File: config.mk
export PLATFORM = ihp-sg13g2
export DESIGN_NAME = add_arbiter_seq
export DESIGN_NICKNAME = d
export VERILOG_FILES = /design/src/rtl/add_arbiter_seq.sv
export SDC_FILE = /design/constraint.sdc
export NUM_CORES = 1
export LEC_CHECK = 0
export ABC_CLOCK_PERIOD_IN_PS = 3300
export BUFFER_PORTS_ARGS = -buffer_cell sg13g2_buf_2
export CAP_MARGIN = 30
export CORE_AREA = 20 20 281 284
export CTS_CLUSTER_DIAMETER = 200
export DETAILED_ROUTE_END_ITERATION = 10
export DIE_AREA = 0 0 301 304
export GPL_ROUTABILITY_DRIVEN = 0
export SLEW_MARGIN = 20
export SYNTH_ARGS = -nofsm -noshare
export SYNTH_HDL_FRONTEND = slang
export SYNTH_SLANG_ARGS = --single-unit
File: constraint.sdc
create_clock -name clk -period 3.3 [get_ports clk]
set_input_delay 0.495 -clock clk [delete_from_list [all_inputs] [get_ports clk]]
set_output_delay 0.495 -clock clk [all_outputs]
set_load 0.01 [all_outputs]
File: src/rtl/add_arbiter_seq.sv
// add_arbiter_seq: two requesters share one WIDTH-bit adder that performs a
// WORDS-word addition, one word per cycle, least significant word first.
// Round-robin arbitration between the two requesters.
//
// Ports:
//   clk, rst        clock; synchronous active-high reset
//   req[1:0]        per-requester operation request
//   a0, b0, a1, b1  per-requester operands, word 0 least significant
//   cin[1:0]        per-requester initial carry-in
//   grant[1:0]      one-hot owner of the adder, 0 when idle
//   busy            high while an operation is in RUN or DONE
//   done[1:0]       one-cycle completion pulse to the owner
//   sum, cout       multi-word result and final carry-out
module add_arbiter_seq #(
  parameter int unsigned WIDTH = 32,
  parameter int unsigned WORDS = 4
) (
  input  logic                   clk,
  input  logic                   rst,
  input  logic [1:0]             req,
  input  logic [WORDS*WIDTH-1:0] a0,
  input  logic [WORDS*WIDTH-1:0] b0,
  input  logic [WORDS*WIDTH-1:0] a1,
  input  logic [WORDS*WIDTH-1:0] b1,
  input  logic [1:0]             cin,
  output logic [1:0]             grant,
  output logic                   busy,
  output logic [1:0]             done,
  output logic [WORDS*WIDTH-1:0] sum,
  output logic                   cout
);

  localparam int unsigned OpW  = WORDS * WIDTH;
  // Wide enough to hold WORDS so idx never wraps after the last word.
  localparam int unsigned IdxW = $clog2(WORDS + 1);
  localparam logic [IdxW-1:0] LastIdx = IdxW'(WORDS - 1);

  typedef enum logic [1:0] {StIdle, StRun, StDone} state_e;

  state_e          state_q, state_d;
  logic [1:0]      grant_q, grant_d;
  logic [1:0]      done_q, done_d;
  logic            owner_q, owner_d;
  logic            last_q, last_d;   // requester served most recently
  logic            carry_q, carry_d;
  logic            cout_q, cout_d;
  logic [IdxW-1:0] idx_q, idx_d;
  logic [OpW-1:0]  sum_q, sum_d;

  logic [OpW-1:0]   a_sel, b_sel;
  logic [WIDTH-1:0] a_word, b_word, word_sum;
  logic             word_carry;

  assign a_sel = owner_q ? a1 : a0;
  assign b_sel = owner_q ? b1 : b0;

  // Word select with constant slices only; idx may equal WORDS outside RUN.
  always_comb begin
    a_word = '0;
    b_word = '0;
    for (int i = 0; i < WORDS; i++) begin
      if (idx_q == IdxW'(i)) begin
        a_word = a_sel[i*WIDTH +: WIDTH];
        b_word = b_sel[i*WIDTH +: WIDTH];
      end
    end
  end

  // The single shared word adder.
  assign {word_carry, word_sum} = {1'b0, a_word} + {1'b0, b_word} + {{WIDTH{1'b0}}, carry_q};

  always_comb begin
    state_d = state_q;
    grant_d = grant_q;
    done_d  = '0;
    owner_d = owner_q;
    last_d  = last_q;
    carry_d = carry_q;
    cout_d  = cout_q;
    idx_d   = idx_q;
    sum_d   = sum_q;
    unique case (state_q)
      StIdle: begin
        if (|req) begin
          // On a tie the requester not served last wins.
          owner_d = (req == 2'b11) ? ~last_q : req[1];
          grant_d = owner_d ? 2'b10 : 2'b01;
          carry_d = cin[owner_d];
          idx_d   = '0;
          state_d = StRun;
        end
      end
      StRun: begin
        for (int i = 0; i < WORDS; i++) begin
          if (idx_q == IdxW'(i)) sum_d[i*WIDTH +: WIDTH] = word_sum;
        end
        carry_d = word_carry;
        idx_d   = idx_q + 1'b1;
        if (idx_q == LastIdx) begin
          cout_d  = word_carry;
          done_d  = grant_q;
          state_d = StDone;
        end
      end
      StDone: begin
        last_d  = owner_q;
        grant_d = '0;
        state_d = StIdle;
      end
      default: state_d = StIdle;
    endcase
  end

  always_ff @(posedge clk) begin
    if (rst) begin
      state_q <= StIdle;
      grant_q <= '0;
      done_q  <= '0;
      owner_q <= 1'b0;
      last_q  <= 1'b1;  // pretend requester 1 went last so requester 0 wins a tie
      carry_q <= 1'b0;
      cout_q  <= 1'b0;
      idx_q   <= '0;
      sum_q   <= '0;
    end else begin
      state_q <= state_d;
      grant_q <= grant_d;
      done_q  <= done_d;
      owner_q <= owner_d;
      last_q  <= last_d;
      carry_q <= carry_d;
      cout_q  <= cout_d;
      idx_q   <= idx_d;
      sum_q   <= sum_d;
    end
  end

  assign grant = grant_q;
  assign done  = done_q;
  assign busy  = (state_q != StIdle);
  assign sum   = sum_q;
  assign cout  = cout_q;

endmodule

File: ihp-sg13g2_excerpts/config.mk
# Some lines of ihp-sg13g2/config.mk
# A value set with ?= is a default, which the design's own settings replace.
export DONT_USE_CELLS += \
sg13g2_lgcp_1 \
sg13g2_sighold \
sg13g2_slgcp_1 \
sg13g2_dfrbp_2
export MIN_ROUTING_LAYER    ?= Metal2
export MAX_ROUTING_LAYER    ?= Metal5
File: ihp-sg13g2_excerpts/tech.lef
# Some lines of ihp-sg13g2/lef/sg13g2_tech.lef
LAYER Metal2
  TYPE ROUTING ;
  DIRECTION VERTICAL ;
  PITCH 0.48 ;
  WIDTH 0.20 ;
END Metal2
LAYER Metal3
  TYPE ROUTING ;
  DIRECTION HORIZONTAL ;
  PITCH 0.42 ;
  WIDTH 0.20 ;
END Metal3
LAYER Metal4
  TYPE ROUTING ;
  DIRECTION VERTICAL ;
  PITCH 0.48 ;
  WIDTH 0.20 ;
END Metal4
LAYER Metal5
  TYPE ROUTING ;
  DIRECTION HORIZONTAL ;
  PITCH 0.42 ;
  WIDTH 0.20 ;
END Metal5
# Some lines of ihp-sg13g2/lef/sg13g2_stdcell.lef
SITE CoreSite
  CLASS CORE ;
  SIZE 0.48 BY 3.78 ;
END CoreSite
File: ihp-sg13g2_excerpts/setRC.tcl
# Some lines of ihp-sg13g2/setRC.tcl
# Resistance in kohm and capacitance in pF, per um of wire. Final timing uses extracted values instead.
set_layer_rc -layer Metal2 -resistance 2.53519E-03 -capacitance 1.69121E-04
set_layer_rc -layer Metal3 -resistance 1.54329E-03 -capacitance 1.82832E-04
set_layer_rc -layer Metal4 -resistance 6.31424E-04 -capacitance 1.66454E-04
set_layer_rc -layer Metal5 -resistance 6.84051E-04 -capacitance 8.57431E-05
set_wire_rc -signal -resistance 2.07259E-03 -capacitance 1.73072E-04
set_wire_rc -clock -resistance 2.48603E-03 -capacitance 1.44812E-04
File: ihp-sg13g2_excerpts/cells.lib
/* Parts of the Liberty data used for synthesis and timing (excerpt, values as in the source). It
   holds, for a selection of cell families, the type with the most total area after synthesis. Some
   cells of the worst setup path after synthesis are included. Some of that path's arcs have their
   delay table, with only the index points near the path's slews and loads. Of an arc's conditions,
   only those that set its delay on the path are kept. The other tables are samples, cut to their
   first index points. Other cells, attributes and tables are omitted. */
/* ihp-sg13g2/lib/sg13g2_stdcell_typ_1p20V_25C.lib */
library (sg13g2_stdcell_typ_1p20V_25C) {
  delay_model : table_lookup;
  capacitive_load_unit (1,pf);
  leakage_power_unit : "1pW";
  time_unit : "1ns";
  voltage_unit : "1V";
  nom_temperature : 25;
  nom_voltage : 1.2;
  operating_conditions (sg13g2_stdcell_typ_1p20V_25C) {
    process : 1;
    temperature : 25;
    voltage : 1.2;
  }
  lu_table_template (TIMING_DELAY_7x7ds1) {
    variable_1 : input_net_transition;
    variable_2 : total_output_net_capacitance;
  }
  power_lut_template (passive_POWER_7x1ds1) {
    variable_1 : input_transition_time;
  }
  cell (sg13g2_a221oi_1) {
    area : 14.5152;
    pin (Y) {
      direction : "output";
      function : "!((A1*A2)+(B1*B2)+C1)";
      timing () {
        related_pin : "A2";
        timing_sense : negative_unate;
        timing_type : combinational;
        when : "(A1 * !B1 * !B2 * !C1)";
        cell_fall (TIMING_DELAY_7x7ds1) {
          index_1 ("0.0966, 0.174");
          index_2 ("0.001, 0.0234, 0.039");
          values ( \
            "0.0883934, 0.192661, 0.25844", \
            "0.112074, 0.226075, 0.293782" \
          );
        }
      }
    }
    pin (A1) {
      direction : "input";
      capacitance : 0.00296655;
      rise_capacitance : 0.00294125;
      fall_capacitance : 0.00299185;
    }
    pin (A2) {
      direction : "input";
      capacitance : 0.00300247;
      rise_capacitance : 0.00305076;
      fall_capacitance : 0.00295419;
    }
    pin (B1) {
      direction : "input";
      capacitance : 0.00292453;
      rise_capacitance : 0.00291621;
      fall_capacitance : 0.00293285;
    }
    pin (B2) {
      direction : "input";
      capacitance : 0.00302059;
      rise_capacitance : 0.00308525;
      fall_capacitance : 0.00295594;
    }
    pin (C1) {
      direction : "input";
      capacitance : 0.0028559;
      rise_capacitance : 0.00293337;
      fall_capacitance : 0.00277843;
    }
  }
  cell (sg13g2_dfrbpq_1) {
    area : 48.9888;
    cell_leakage_power : 510.516;
    pin (Q) {
      direction : "output";
      function : "IQ";
    }
    pin (CLK) {
      direction : "input";
      capacitance : 0.00276968;
      rise_capacitance : 0.00296935;
      fall_capacitance : 0.00253673;
      internal_power () {
        rise_power (passive_POWER_7x1ds1) {
          index_1 ("0.0186, 0.0966, 0.174");
          values ( \
            "0.0110468, 0.0106605, 0.0106869" \
          );
        }
      }
    }
    pin (D) {
      direction : "input";
      capacitance : 0.00141962;
      rise_capacitance : 0.00140953;
      fall_capacitance : 0.00142972;
    }
    pin (RESET_B) {
      direction : "input";
      capacitance : 0.00508666;
      rise_capacitance : 0.00509659;
      fall_capacitance : 0.00507838;
    }
    ff (IQ,IQN) {
      clear : "RESET_B'";
      clocked_on : "CLK";
      next_state : "D";
    }
  }
  cell (sg13g2_inv_1) {
    area : 5.4432;
    pin (Y) {
      direction : "output";
      function : "!(A)";
      timing () {
        related_pin : "A";
        timing_sense : negative_unate;
        timing_type : combinational;
        cell_fall (TIMING_DELAY_7x7ds1) {
          index_1 ("0.0186, 0.0966");
          index_2 ("0.001, 0.0234, 0.039");
          values ( \
            "0.0198838, 0.0721482, 0.106608", \
            "0.0396842, 0.11785, 0.155482" \
          );
        }
      }
    }
    pin (A) {
      direction : "input";
      capacitance : 0.00286745;
      rise_capacitance : 0.0029192;
      fall_capacitance : 0.00281571;
    }
  }
  cell (sg13g2_mux4_1) {
    area : 38.1024;
    cell_leakage_power : 464.975;
    pin (X) {
      direction : "output";
      function : "(A0*(!S0*!S1))+(A1*(S0*!S1))+(A2*(!S0*S1))+(A3*(S0*S1))";
      timing () {
        related_pin : "A3";
        timing_sense : positive_unate;
        timing_type : combinational;
        cell_fall (TIMING_DELAY_7x7ds1) {
          index_1 ("0.0186, 0.0966");
          index_2 ("0.001, 0.0234, 0.039");
          values ( \
            "0.171646, 0.252591, 0.292632", \
            "0.202228, 0.283032, 0.323331" \
          );
        }
      }
    }
    pin (A0) {
      direction : "input";
      capacitance : 0.0027824;
      rise_capacitance : 0.00282588;
      fall_capacitance : 0.00273892;
    }
    pin (A1) {
      direction : "input";
      capacitance : 0.00275974;
      rise_capacitance : 0.00280055;
      fall_capacitance : 0.00271894;
    }
    pin (A2) {
      direction : "input";
      capacitance : 0.00278105;
      rise_capacitance : 0.0028228;
      fall_capacitance : 0.0027393;
    }
    pin (A3) {
      direction : "input";
      capacitance : 0.00284281;
      rise_capacitance : 0.00288339;
      fall_capacitance : 0.00280222;
    }
    pin (S0) {
      direction : "input";
      capacitance : 0.00824878;
      rise_capacitance : 0.00983066;
      fall_capacitance : 0.0066669;
    }
    pin (S1) {
      direction : "input";
      capacitance : 0.00501805;
      rise_capacitance : 0.0050733;
      fall_capacitance : 0.0049628;
    }
  }
  cell (sg13g2_nand2_1) {
    area : 7.2576;
    cell_leakage_power : 81.2456;
    pin (Y) {
      direction : "output";
      function : "!(A*B)";
    }
    pin (A) {
      direction : "input";
      capacitance : 0.00288593;
      rise_capacitance : 0.00292764;
      fall_capacitance : 0.00284422;
    }
    pin (B) {
      direction : "input";
      capacitance : 0.00297812;
      rise_capacitance : 0.00309603;
      fall_capacitance : 0.0028602;
    }
  }
  cell (sg13g2_nand4_1) {
    area : 10.8864;
    pin (Y) {
      direction : "output";
      function : "!(A*B*C*D)";
      timing () {
        related_pin : "D";
        timing_sense : negative_unate;
        timing_type : combinational;
        cell_fall (TIMING_DELAY_7x7ds1) {
          index_1 ("0.0966, 0.174");
          index_2 ("0.001, 0.0234");
          values ( \
            "0.108794, 0.289985", \
            "0.1265, 0.313436" \
          );
        }
      }
    }
    pin (A) {
      direction : "input";
      capacitance : 0.00287103;
      rise_capacitance : 0.00290247;
      fall_capacitance : 0.00283958;
    }
    pin (B) {
      direction : "input";
      capacitance : 0.00301034;
      rise_capacitance : 0.00310698;
      fall_capacitance : 0.00291369;
    }
    pin (C) {
      direction : "input";
      capacitance : 0.00302907;
      rise_capacitance : 0.00313842;
      fall_capacitance : 0.00291972;
    }
    pin (D) {
      direction : "input";
      capacitance : 0.00299934;
      rise_capacitance : 0.00312127;
      fall_capacitance : 0.00287742;
    }
  }
  cell (sg13g2_o21ai_1) {
    area : 9.072;
    pin (Y) {
      direction : "output";
      function : "!((A1+A2)*B1)";
      timing () {
        related_pin : "A2";
        timing_sense : negative_unate;
        timing_type : combinational;
        cell_rise (TIMING_DELAY_7x7ds1) {
          index_1 ("0.0186, 0.0966");
          index_2 ("0.001, 0.0234");
          values ( \
            "0.0584838, 0.216364", \
            "0.0878974, 0.251992" \
          );
        }
      }
    }
    pin (A1) {
      direction : "input";
      capacitance : 0.00337155;
      rise_capacitance : 0.00346418;
      fall_capacitance : 0.00327892;
    }
    pin (A2) {
      direction : "input";
      capacitance : 0.0033406;
      rise_capacitance : 0.00352754;
      fall_capacitance : 0.00315366;
    }
    pin (B1) {
      direction : "input";
      capacitance : 0.00320963;
      rise_capacitance : 0.00329962;
      fall_capacitance : 0.00311964;
    }
  }
  cell (sg13g2_or4_1) {
    area : 14.5152;
    pin (X) {
      direction : "output";
      function : "(A+B+C+D)";
      timing () {
        related_pin : "A";
        timing_sense : positive_unate;
        timing_type : combinational;
        cell_fall (TIMING_DELAY_7x7ds1) {
          index_1 ("0.0186, 0.0966");
          index_2 ("0.001, 0.0234, 0.039");
          values ( \
            "0.186325, 0.273292, 0.314355", \
            "0.21251, 0.299456, 0.341238" \
          );
        }
      }
    }
    pin (A) {
      direction : "input";
      capacitance : 0.00258785;
      rise_capacitance : 0.00260102;
      fall_capacitance : 0.00257468;
    }
    pin (B) {
      direction : "input";
      capacitance : 0.00249715;
      rise_capacitance : 0.00253225;
      fall_capacitance : 0.00246206;
    }
    pin (C) {
      direction : "input";
      capacitance : 0.00246439;
      rise_capacitance : 0.00251537;
      fall_capacitance : 0.00241342;
    }
    pin (D) {
      direction : "input";
      capacitance : 0.00238229;
      rise_capacitance : 0.00248657;
      fall_capacitance : 0.00227801;
    }
  }
  cell (sg13g2_xnor2_1) {
    area : 14.5152;
    pin (Y) {
      direction : "output";
      function : "!(A^B)";
      timing () {
        related_pin : "A";
        timing_sense : positive_unate;
        timing_type : combinational;
        when : "B";
        cell_fall (TIMING_DELAY_7x7ds1) {
          index_1 ("0.0186, 0.0966, 0.174");
          index_2 ("0.001, 0.0234, 0.039");
          values ( \
            "0.071193, 0.16795, 0.232227", \
            "0.106734, 0.203694, 0.26812", \
            "0.130174, 0.227612, 0.291968" \
          );
        }
      }
    }
    pin (A) {
      direction : "input";
      capacitance : 0.00562179;
      rise_capacitance : 0.00565498;
      fall_capacitance : 0.0055886;
    }
    pin (B) {
      direction : "input";
      capacitance : 0.00508831;
      rise_capacitance : 0.00510961;
      fall_capacitance : 0.00506701;
    }
  }
}
Word-level counts from Yosys, hierarchy flattened

Index checks and enable logic that the tools add are counted.

Add/subtract/negate cells: 3
$lt $le $gt $ge: 1
Equality and inequality tests: 8
Mux-type cells: 23
Bitwise operators: 3
Reductions and logical operators: 15

Operators by type and width:

| cell                                                                 | count |
|---|---|
| 128-bit two-way mux                                                  | 2 |
| 32-bit two-way mux                                                   | 8 |
| 32-bit by 32-bit adder with 33-bit output                            | 1 |
| 33-bit by 1-bit adder with 33-bit output                             | 1 |
| 2-bit AND reduction                                                  | 8 |
| 2-bit two-way mux                                                    | 4 |
| 2-bit case mux with 2 select lines                                   | 2 |
| 3-bit by 2-bit == test with 1-bit output, second input constant      | 2 |
| 3-bit case mux with 2 select lines                                   | 1 |
| 2-bit nonzero test                                                   | 3 |
| 2-bit == test, second input constant                                 | 2 |
| 1-bit two-way mux                                                    | 4 |
| 2-bit inequality test, second input constant                         | 2 |
| 3-bit by 1-bit adder with 3-bit output, second input constant        | 1 |
| 3-bit by 1-bit == test with 1-bit output, second input constant      | 1 |
| 3-bit zero test                                                      | 1 |
| 3-bit two-way mux                                                    | 1 |
| 1-bit NOT                                                            | 3 |
| 3-bit OR reduction                                                   | 1 |
| 2-bit by 1-bit == test with 1-bit output, second input constant      | 1 |
| 2-bit zero test                                                      | 1 |
| 1-bit by 2-bit < comparator with 1-bit output, second input constant | 1 |
| 1-bit case mux with 2 select lines                                   | 1 |
| 2-bit OR reduction                                                   | 1 |

Register bits after elaboration: 141
Output and inout bits: 134
Logic and storage cells: 65

Depth between registers and ports, before layout

Depth in word-level cells: 8
Gate-level depth with buffers: 24

Worst setup path before layout

No wires, ideal clock.

Kind: input-to-reg
Start point: in b0[102]
End point: reg carry_q
Arrival time: 2.501 ns
Data required time: 3.171 ns
Slack: 0.670 ns
Cell stages on the path: 17
Buffers on the path: 3
Cells stage by stage: mux4_1 > mux2_1 > nand2_1 > inv_1 > xnor2_1 > nor4_1 > a221oi_1 > buf_2 > or4_1 > a21o_1 > buf_8 > a221oi_1 > a21oi_2 > buf_8 > o21ai_1 > nand4_1 > o21ai_1

Cells in the longest elaborated chain, start to end: 5

RTL lines:

| what                                      | line | text |
|---|---|---|
| from (decl)                               | 22   | `input logic [WORDS*WIDTH-1:0] b0,` |
| 128-bit two-way mux                       | 55   | `assign b_sel = owner_q ? b1 : b0;` |
| 32-bit two-way mux                        | 62   | `if (idx_q == IdxW'(i)) begin` |
| 32-bit by 32-bit adder with 33-bit output | 70   | `assign {word_carry, word_sum} = {1'b0, a_word} + {1'b0, b_word} + {{WIDTH{1'b0}}, carry_q};` |
| 33-bit by 1-bit adder with 33-bit output  | 70   |  |
| 1-bit case mux with 2 select lines        | 82   | `unique case (state_q)` |
| to (signal assigned)                      | 131  | `carry_q <= carry_d;` |
| to (decl)                                 | 45   | `logic carry_q, carry_d;` |

Every way passes these cells.
A chain may end at the register's enable or synchronous reset.

Worst setup path in the final report

Start point: reg idx_q[1]
End point: reg sum_q[28] (netlist: sum[28])

Cells in the longest elaborated chain, start to end: 7
Elaborated cells on any way between the ends: 15

RTL lines:

| what                                      | line   | text |
|---|---|---|
| from (decl)                               | 47     | `logic [IdxW-1:0] idx_q, idx_d;` |
| from (signal assigned)                    | 133    | `idx_q <= idx_d;` |
| 3-bit zero test                           | 62, 95 |  |
| 32-bit two-way mux (4 in a row)           | 62     |  |
| 32-bit by 32-bit adder with 33-bit output | 70     |  |
| 33-bit by 1-bit adder with 33-bit output  | 70     |  |
| to (signal assigned)                      | 134    | `sum_q <= sum_d;` |
| to (decl)                                 | 48     | `logic [OpW-1:0] sum_q, sum_d;` |

Parallel ways exist; a longest one is shown, timed or not.

The excerpt's cells in the synthesized netlist

Cells by type:

| library cell     | count | total area (um2) |
|---|---|---|
| dfrbpq_1         | 141   | 6,907.4 |
| mux4_1           | 84    | 3,200.6 |
| nand2_1          | 229   | 1,662.0 |
| o21ai_1          | 77    | 698.5 |
| xnor2_1          | 31    | 450.0 |
| a221oi_1         | 28    | 406.4 |
| inv_1            | 21    | 114.3 |
| nand4_1          | 8     | 87.1 |
| or4_1            | 1     | 14.5 |
| other types (31) | 921   | 9,960.8 |
| all cells        | 1,541 | 23,501.6 |

Worst setup path after synthesis, arc by arc

No wires, ideal clock.

Kind: input-to-reg
Input arrival: 0.4950 ns

Arc by arc:

| library cell | timing arc | edges        | input slew (ns) | fanout | load capacitance (pF) | cell delay (ns) |
|---|---|---|---|---|---|---|
| mux4_1       | A3 -> X    | fall -> fall | 0.0000          | 1      | 0.0028                | 0.1710 |
| mux2_1       | A1 -> X    | fall -> fall | 0.0380          | 1      | 0.0029                | 0.1111 |
| nand2_1      | B -> Y     | fall -> rise | 0.0352          | 1      | 0.0029                | 0.0378 |
| inv_1        | A -> Y     | rise -> fall | 0.0286          | 3      | 0.0117                | 0.0490 |
| xnor2_1      | A -> Y     | fall -> fall | 0.0432          | 3      | 0.0114                | 0.1275 |
| nor4_1       | B -> Y     | fall -> rise | 0.0882          | 1      | 0.0030                | 0.1578 |
| a221oi_1     | A2 -> Y    | rise -> fall | 0.1169          | 1      | 0.0026                | 0.1021 |
| buf_2        | A -> X     | fall -> fall | 0.0750          | 6      | 0.0212                | 0.1148 |
| or4_1        | A -> X     | fall -> fall | 0.0462          | 2      | 0.0052                | 0.2121 |
| a21o_1       | A2 -> X    | fall -> fall | 0.0497          | 1      | 0.0084                | 0.1345 |
| buf_8        | A -> X     | fall -> fall | 0.0434          | 8      | 0.0238                | 0.0829 |
| a221oi_1     | B1 -> Y    | fall -> rise | 0.0253          | 2      | 0.0090                | 0.1697 |
| a21oi_2      | A2 -> Y    | rise -> fall | 0.1814          | 2      | 0.0117                | 0.1164 |
| buf_8        | A -> X     | fall -> fall | 0.0712          | 10     | 0.0332                | 0.0996 |
| o21ai_1      | A1 -> Y    | fall -> rise | 0.0296          | 2      | 0.0062                | 0.1075 |
| nand4_1      | D -> Y     | rise -> fall | 0.0986          | 1      | 0.0032                | 0.1267 |
| o21ai_1      | A2 -> Y    | fall -> rise | 0.0823          | 1      | 0.0014                | 0.0855 |

Arrival time: 2.5011 ns
Data required time: 3.1710 ns
Slack: 0.6700 ns

==> results.json <==
{
  "cts.clk_slew.worst_paths_ps": 30,
  "netlist_area_sq_mm": 0.0235,
  "detail_route.first_pass.iterations": 5,
  "ir_drop_mv": 6.91,
  "nFillCells": 4134,
  "grt_use_total": 0.121,
  "routed-wl-metal3_um": 42400,
  "die_h_um": 304,
  "seq_area_frac_synth": 0.294,
  "avgSynthCellArea_sq_um": 15.3,
  "via_per_inst": 6.07,
  "grt_pass1_wl_um": 123000,
  "worstSetupPathType": "reg2reg",
  "cts_made_buffers": 49,
  "vias": 14700,
  "violations": "fanout limit",
  "hold_violations": 0,
  "core-area_sq_mm": 0.0680,
  "routedWlPerCell_um": 36.1,
  "r2r_setup_slack_ps": 160,
  "clock_sinks": 141,
  "startpoint_type": "flip-flop",
  "finalSetupTns_ps": 0,
  "start_util": 0.346,
  "grt_pass1_vias": 15100,
  "critPathCaptureType": "flip-flop",
  "route.detailed.drc": 0,
  "relSlewSlack": 0.643,
  "hold_path.class": "reg2reg",
  "ys_ff_latch": 141,
  "powerDensity_mw_per_mm2": 200,
  "layout.nets": 2930,
  "drt_wl_total_um": 87500,
  "post-place-ws_ps": -57.2,
  "antenna_left": 0,
  "grt_overflow_total": 0,
  "max_freq_mhz": 319,
  "drive_above_1_share": 0.323,
  "antenna_found_initial": 0,
  "clkLatencyLatePin_ps": 390,
  "synth_area_leaders": "dfrbpq_1 29%, mux4_1 14%, nand2_1 7.1%",
  "p_leak_nw": 2460,
  "placed_cells": 2343,
  "pin_count": 652,
  "syn_inst": 1541,
  "drv_fanout": 1,
  "clockRootBuffer": "buf_8",
  "tightest_slew_ps": 896,
  "fin_util": 0.464,
  "required_ps": 3540,
  "htree_levels": 5,
  "grt_max_degree": 17,
  "finalCritPeriodShare": 0.950,
  "portBuffers": 651,
  "p_total_mw": 6.32,
  "drv_cap": 0,
  "fin_cells": 2423,
  "synth.distinct_cells": 40,
  "period_minus_slack_ps": 3140,
  "yosys_warnings": 1,
  "taps": 0,
  "n_antenna_cell": 0,
  "drt_iter0_markers": 983,
  "status": "finished, violations left",
  "synth_common_cells": "229 x nand2_1, 147 x a21oi_1, 141 x dfrbpq_1",
  "yosys.area.top_type_share": 0.294,
  "dr_wl_metal4_um": 3190,
  "clk_path_buf_depth": 3,
  "hpwl_um": 76000,
  "row_count": 69,
  "final_max_slew_viol_count": 0,
  "finalSetupViolCount": 0,
  "area.growth.synth_to_final_pct": 34.2,
  "arrival_ps": 3380,
  "dieArea_sq_mm": 0.0915,
  "path_max_fanout": 8,
  "finalWorstSetupSlack_ps": 165,
  "wl_metal2_um": 41900,
  "synth_top_area_cell": "dfrbpq_1",
  "synth.most_common_cell": "nand2_1",
  "die-width_um": 301,
  "cts_tree": "built",
  "synth_ff_type": "dfrbpq_1",
  "clock_skew_ps": 25.2
}
==> per-stage QoR <==
stage	cell area [sq um]	hold WS, ps
2_1_floorplan	24500	292
3_3_place_gp	29700	289
3_5_place_dp	29700	291
4_1_cts	31300	299
5_1_grt	31500	306
6_report	31500	296
==> what timing repair did <==
item / 4_1_cts / 5_1_grt
resized for setup: 1 / 37
hold buffers: 0 / 0
pin swaps: 1 / 15
setup buffers: 1 / 17
setup endpoints to repair: 22 / 57
==> cell families after synthesis <==
kind of cell	after synthesis	synth area share
AO/OA/AOI/OAI	333	0.144
XOR/XNOR	59	0.0364
buffers and inverters	201	0.0994
flip-flops	141	0.294
multiplexers	161	0.196
other	1	0.000309
AND/OR/NAND/NOR	645	0.231
==> layout make-up <==
cell class,instances,area (sq um),area share
tie,141,1020,0.0325
sequential,141,6910,0.219
timing repair buffer,857,7600,0.241
multi-input combinational,1198,14300,0.453
clock inverter,13,70.8,0.00224
inverter,24,140,0.00443
clock buffer,49,1500,0.0477
==> final timing paths <==
kind | endpoint | start | depth (start not counted)
max | sum[28] | idx_q[1] | 18
min | sum[73] | sum[73] | 2
max reg2reg | sum[28] | idx_q[1] | 18
min reg2reg | sum[73] | sum[73] | 2
==> sequential cells by signal, indices dropped and copies added, names as in the netlist <==
signal	count
sum	128
idx_q	3
done	2
grant	2
state_q	2
carry_q	1
cout	1
last_q	1
owner_q	1
==> metal layers <==
metal	GRT usage	vias to the layer above	part of all wire
Metal5	0	-	0.00071
Metal4	0.00245	7	0.036
Metal3	0.212	486	0.48
Metal2	0.274	6901	0.48
Metal1	-	7302	-
==> where the power goes <==
group          switching (mW)  total [mW]  internal [mW]
sequential             0.0416        2.48           2.44
combinational            1.01        1.74          0.726
clock                   0.649        2.10           1.45
==> critical path, cell delays in order (launching register included) <==
cell      delay [ps]
dfrbpq_1         230
buf_4            160
buf_2            120
buf_2            190
mux4_1           270
a22oi_1          160
a21o_2           160
and2_1           130
nand4_1          120
buf_2            120
nor3_1           160
nor4_2            70
a21o_2           210
o21ai_1          150
buf_8            110
a22oi_1           80
o21ai_1          320
nand3_1          150
a21oi_1           90
==> cells in the final DEF (no fill, tap or decap), drive strengths merged, types with 26 or more instances in the layout <==
cell type  instances
a221oi            28
xnor2             31
nand3             66
xor2              28
nor2             131
mux4              84
nand2            230
tiehi            141
buf              906
and2              27
a22oi             56
nand2b            26
a21oi            154
o21ai             77
nor3              63
dfrbpq           141
inv               37
mux2              77
(Power assumes the default switching activity.)
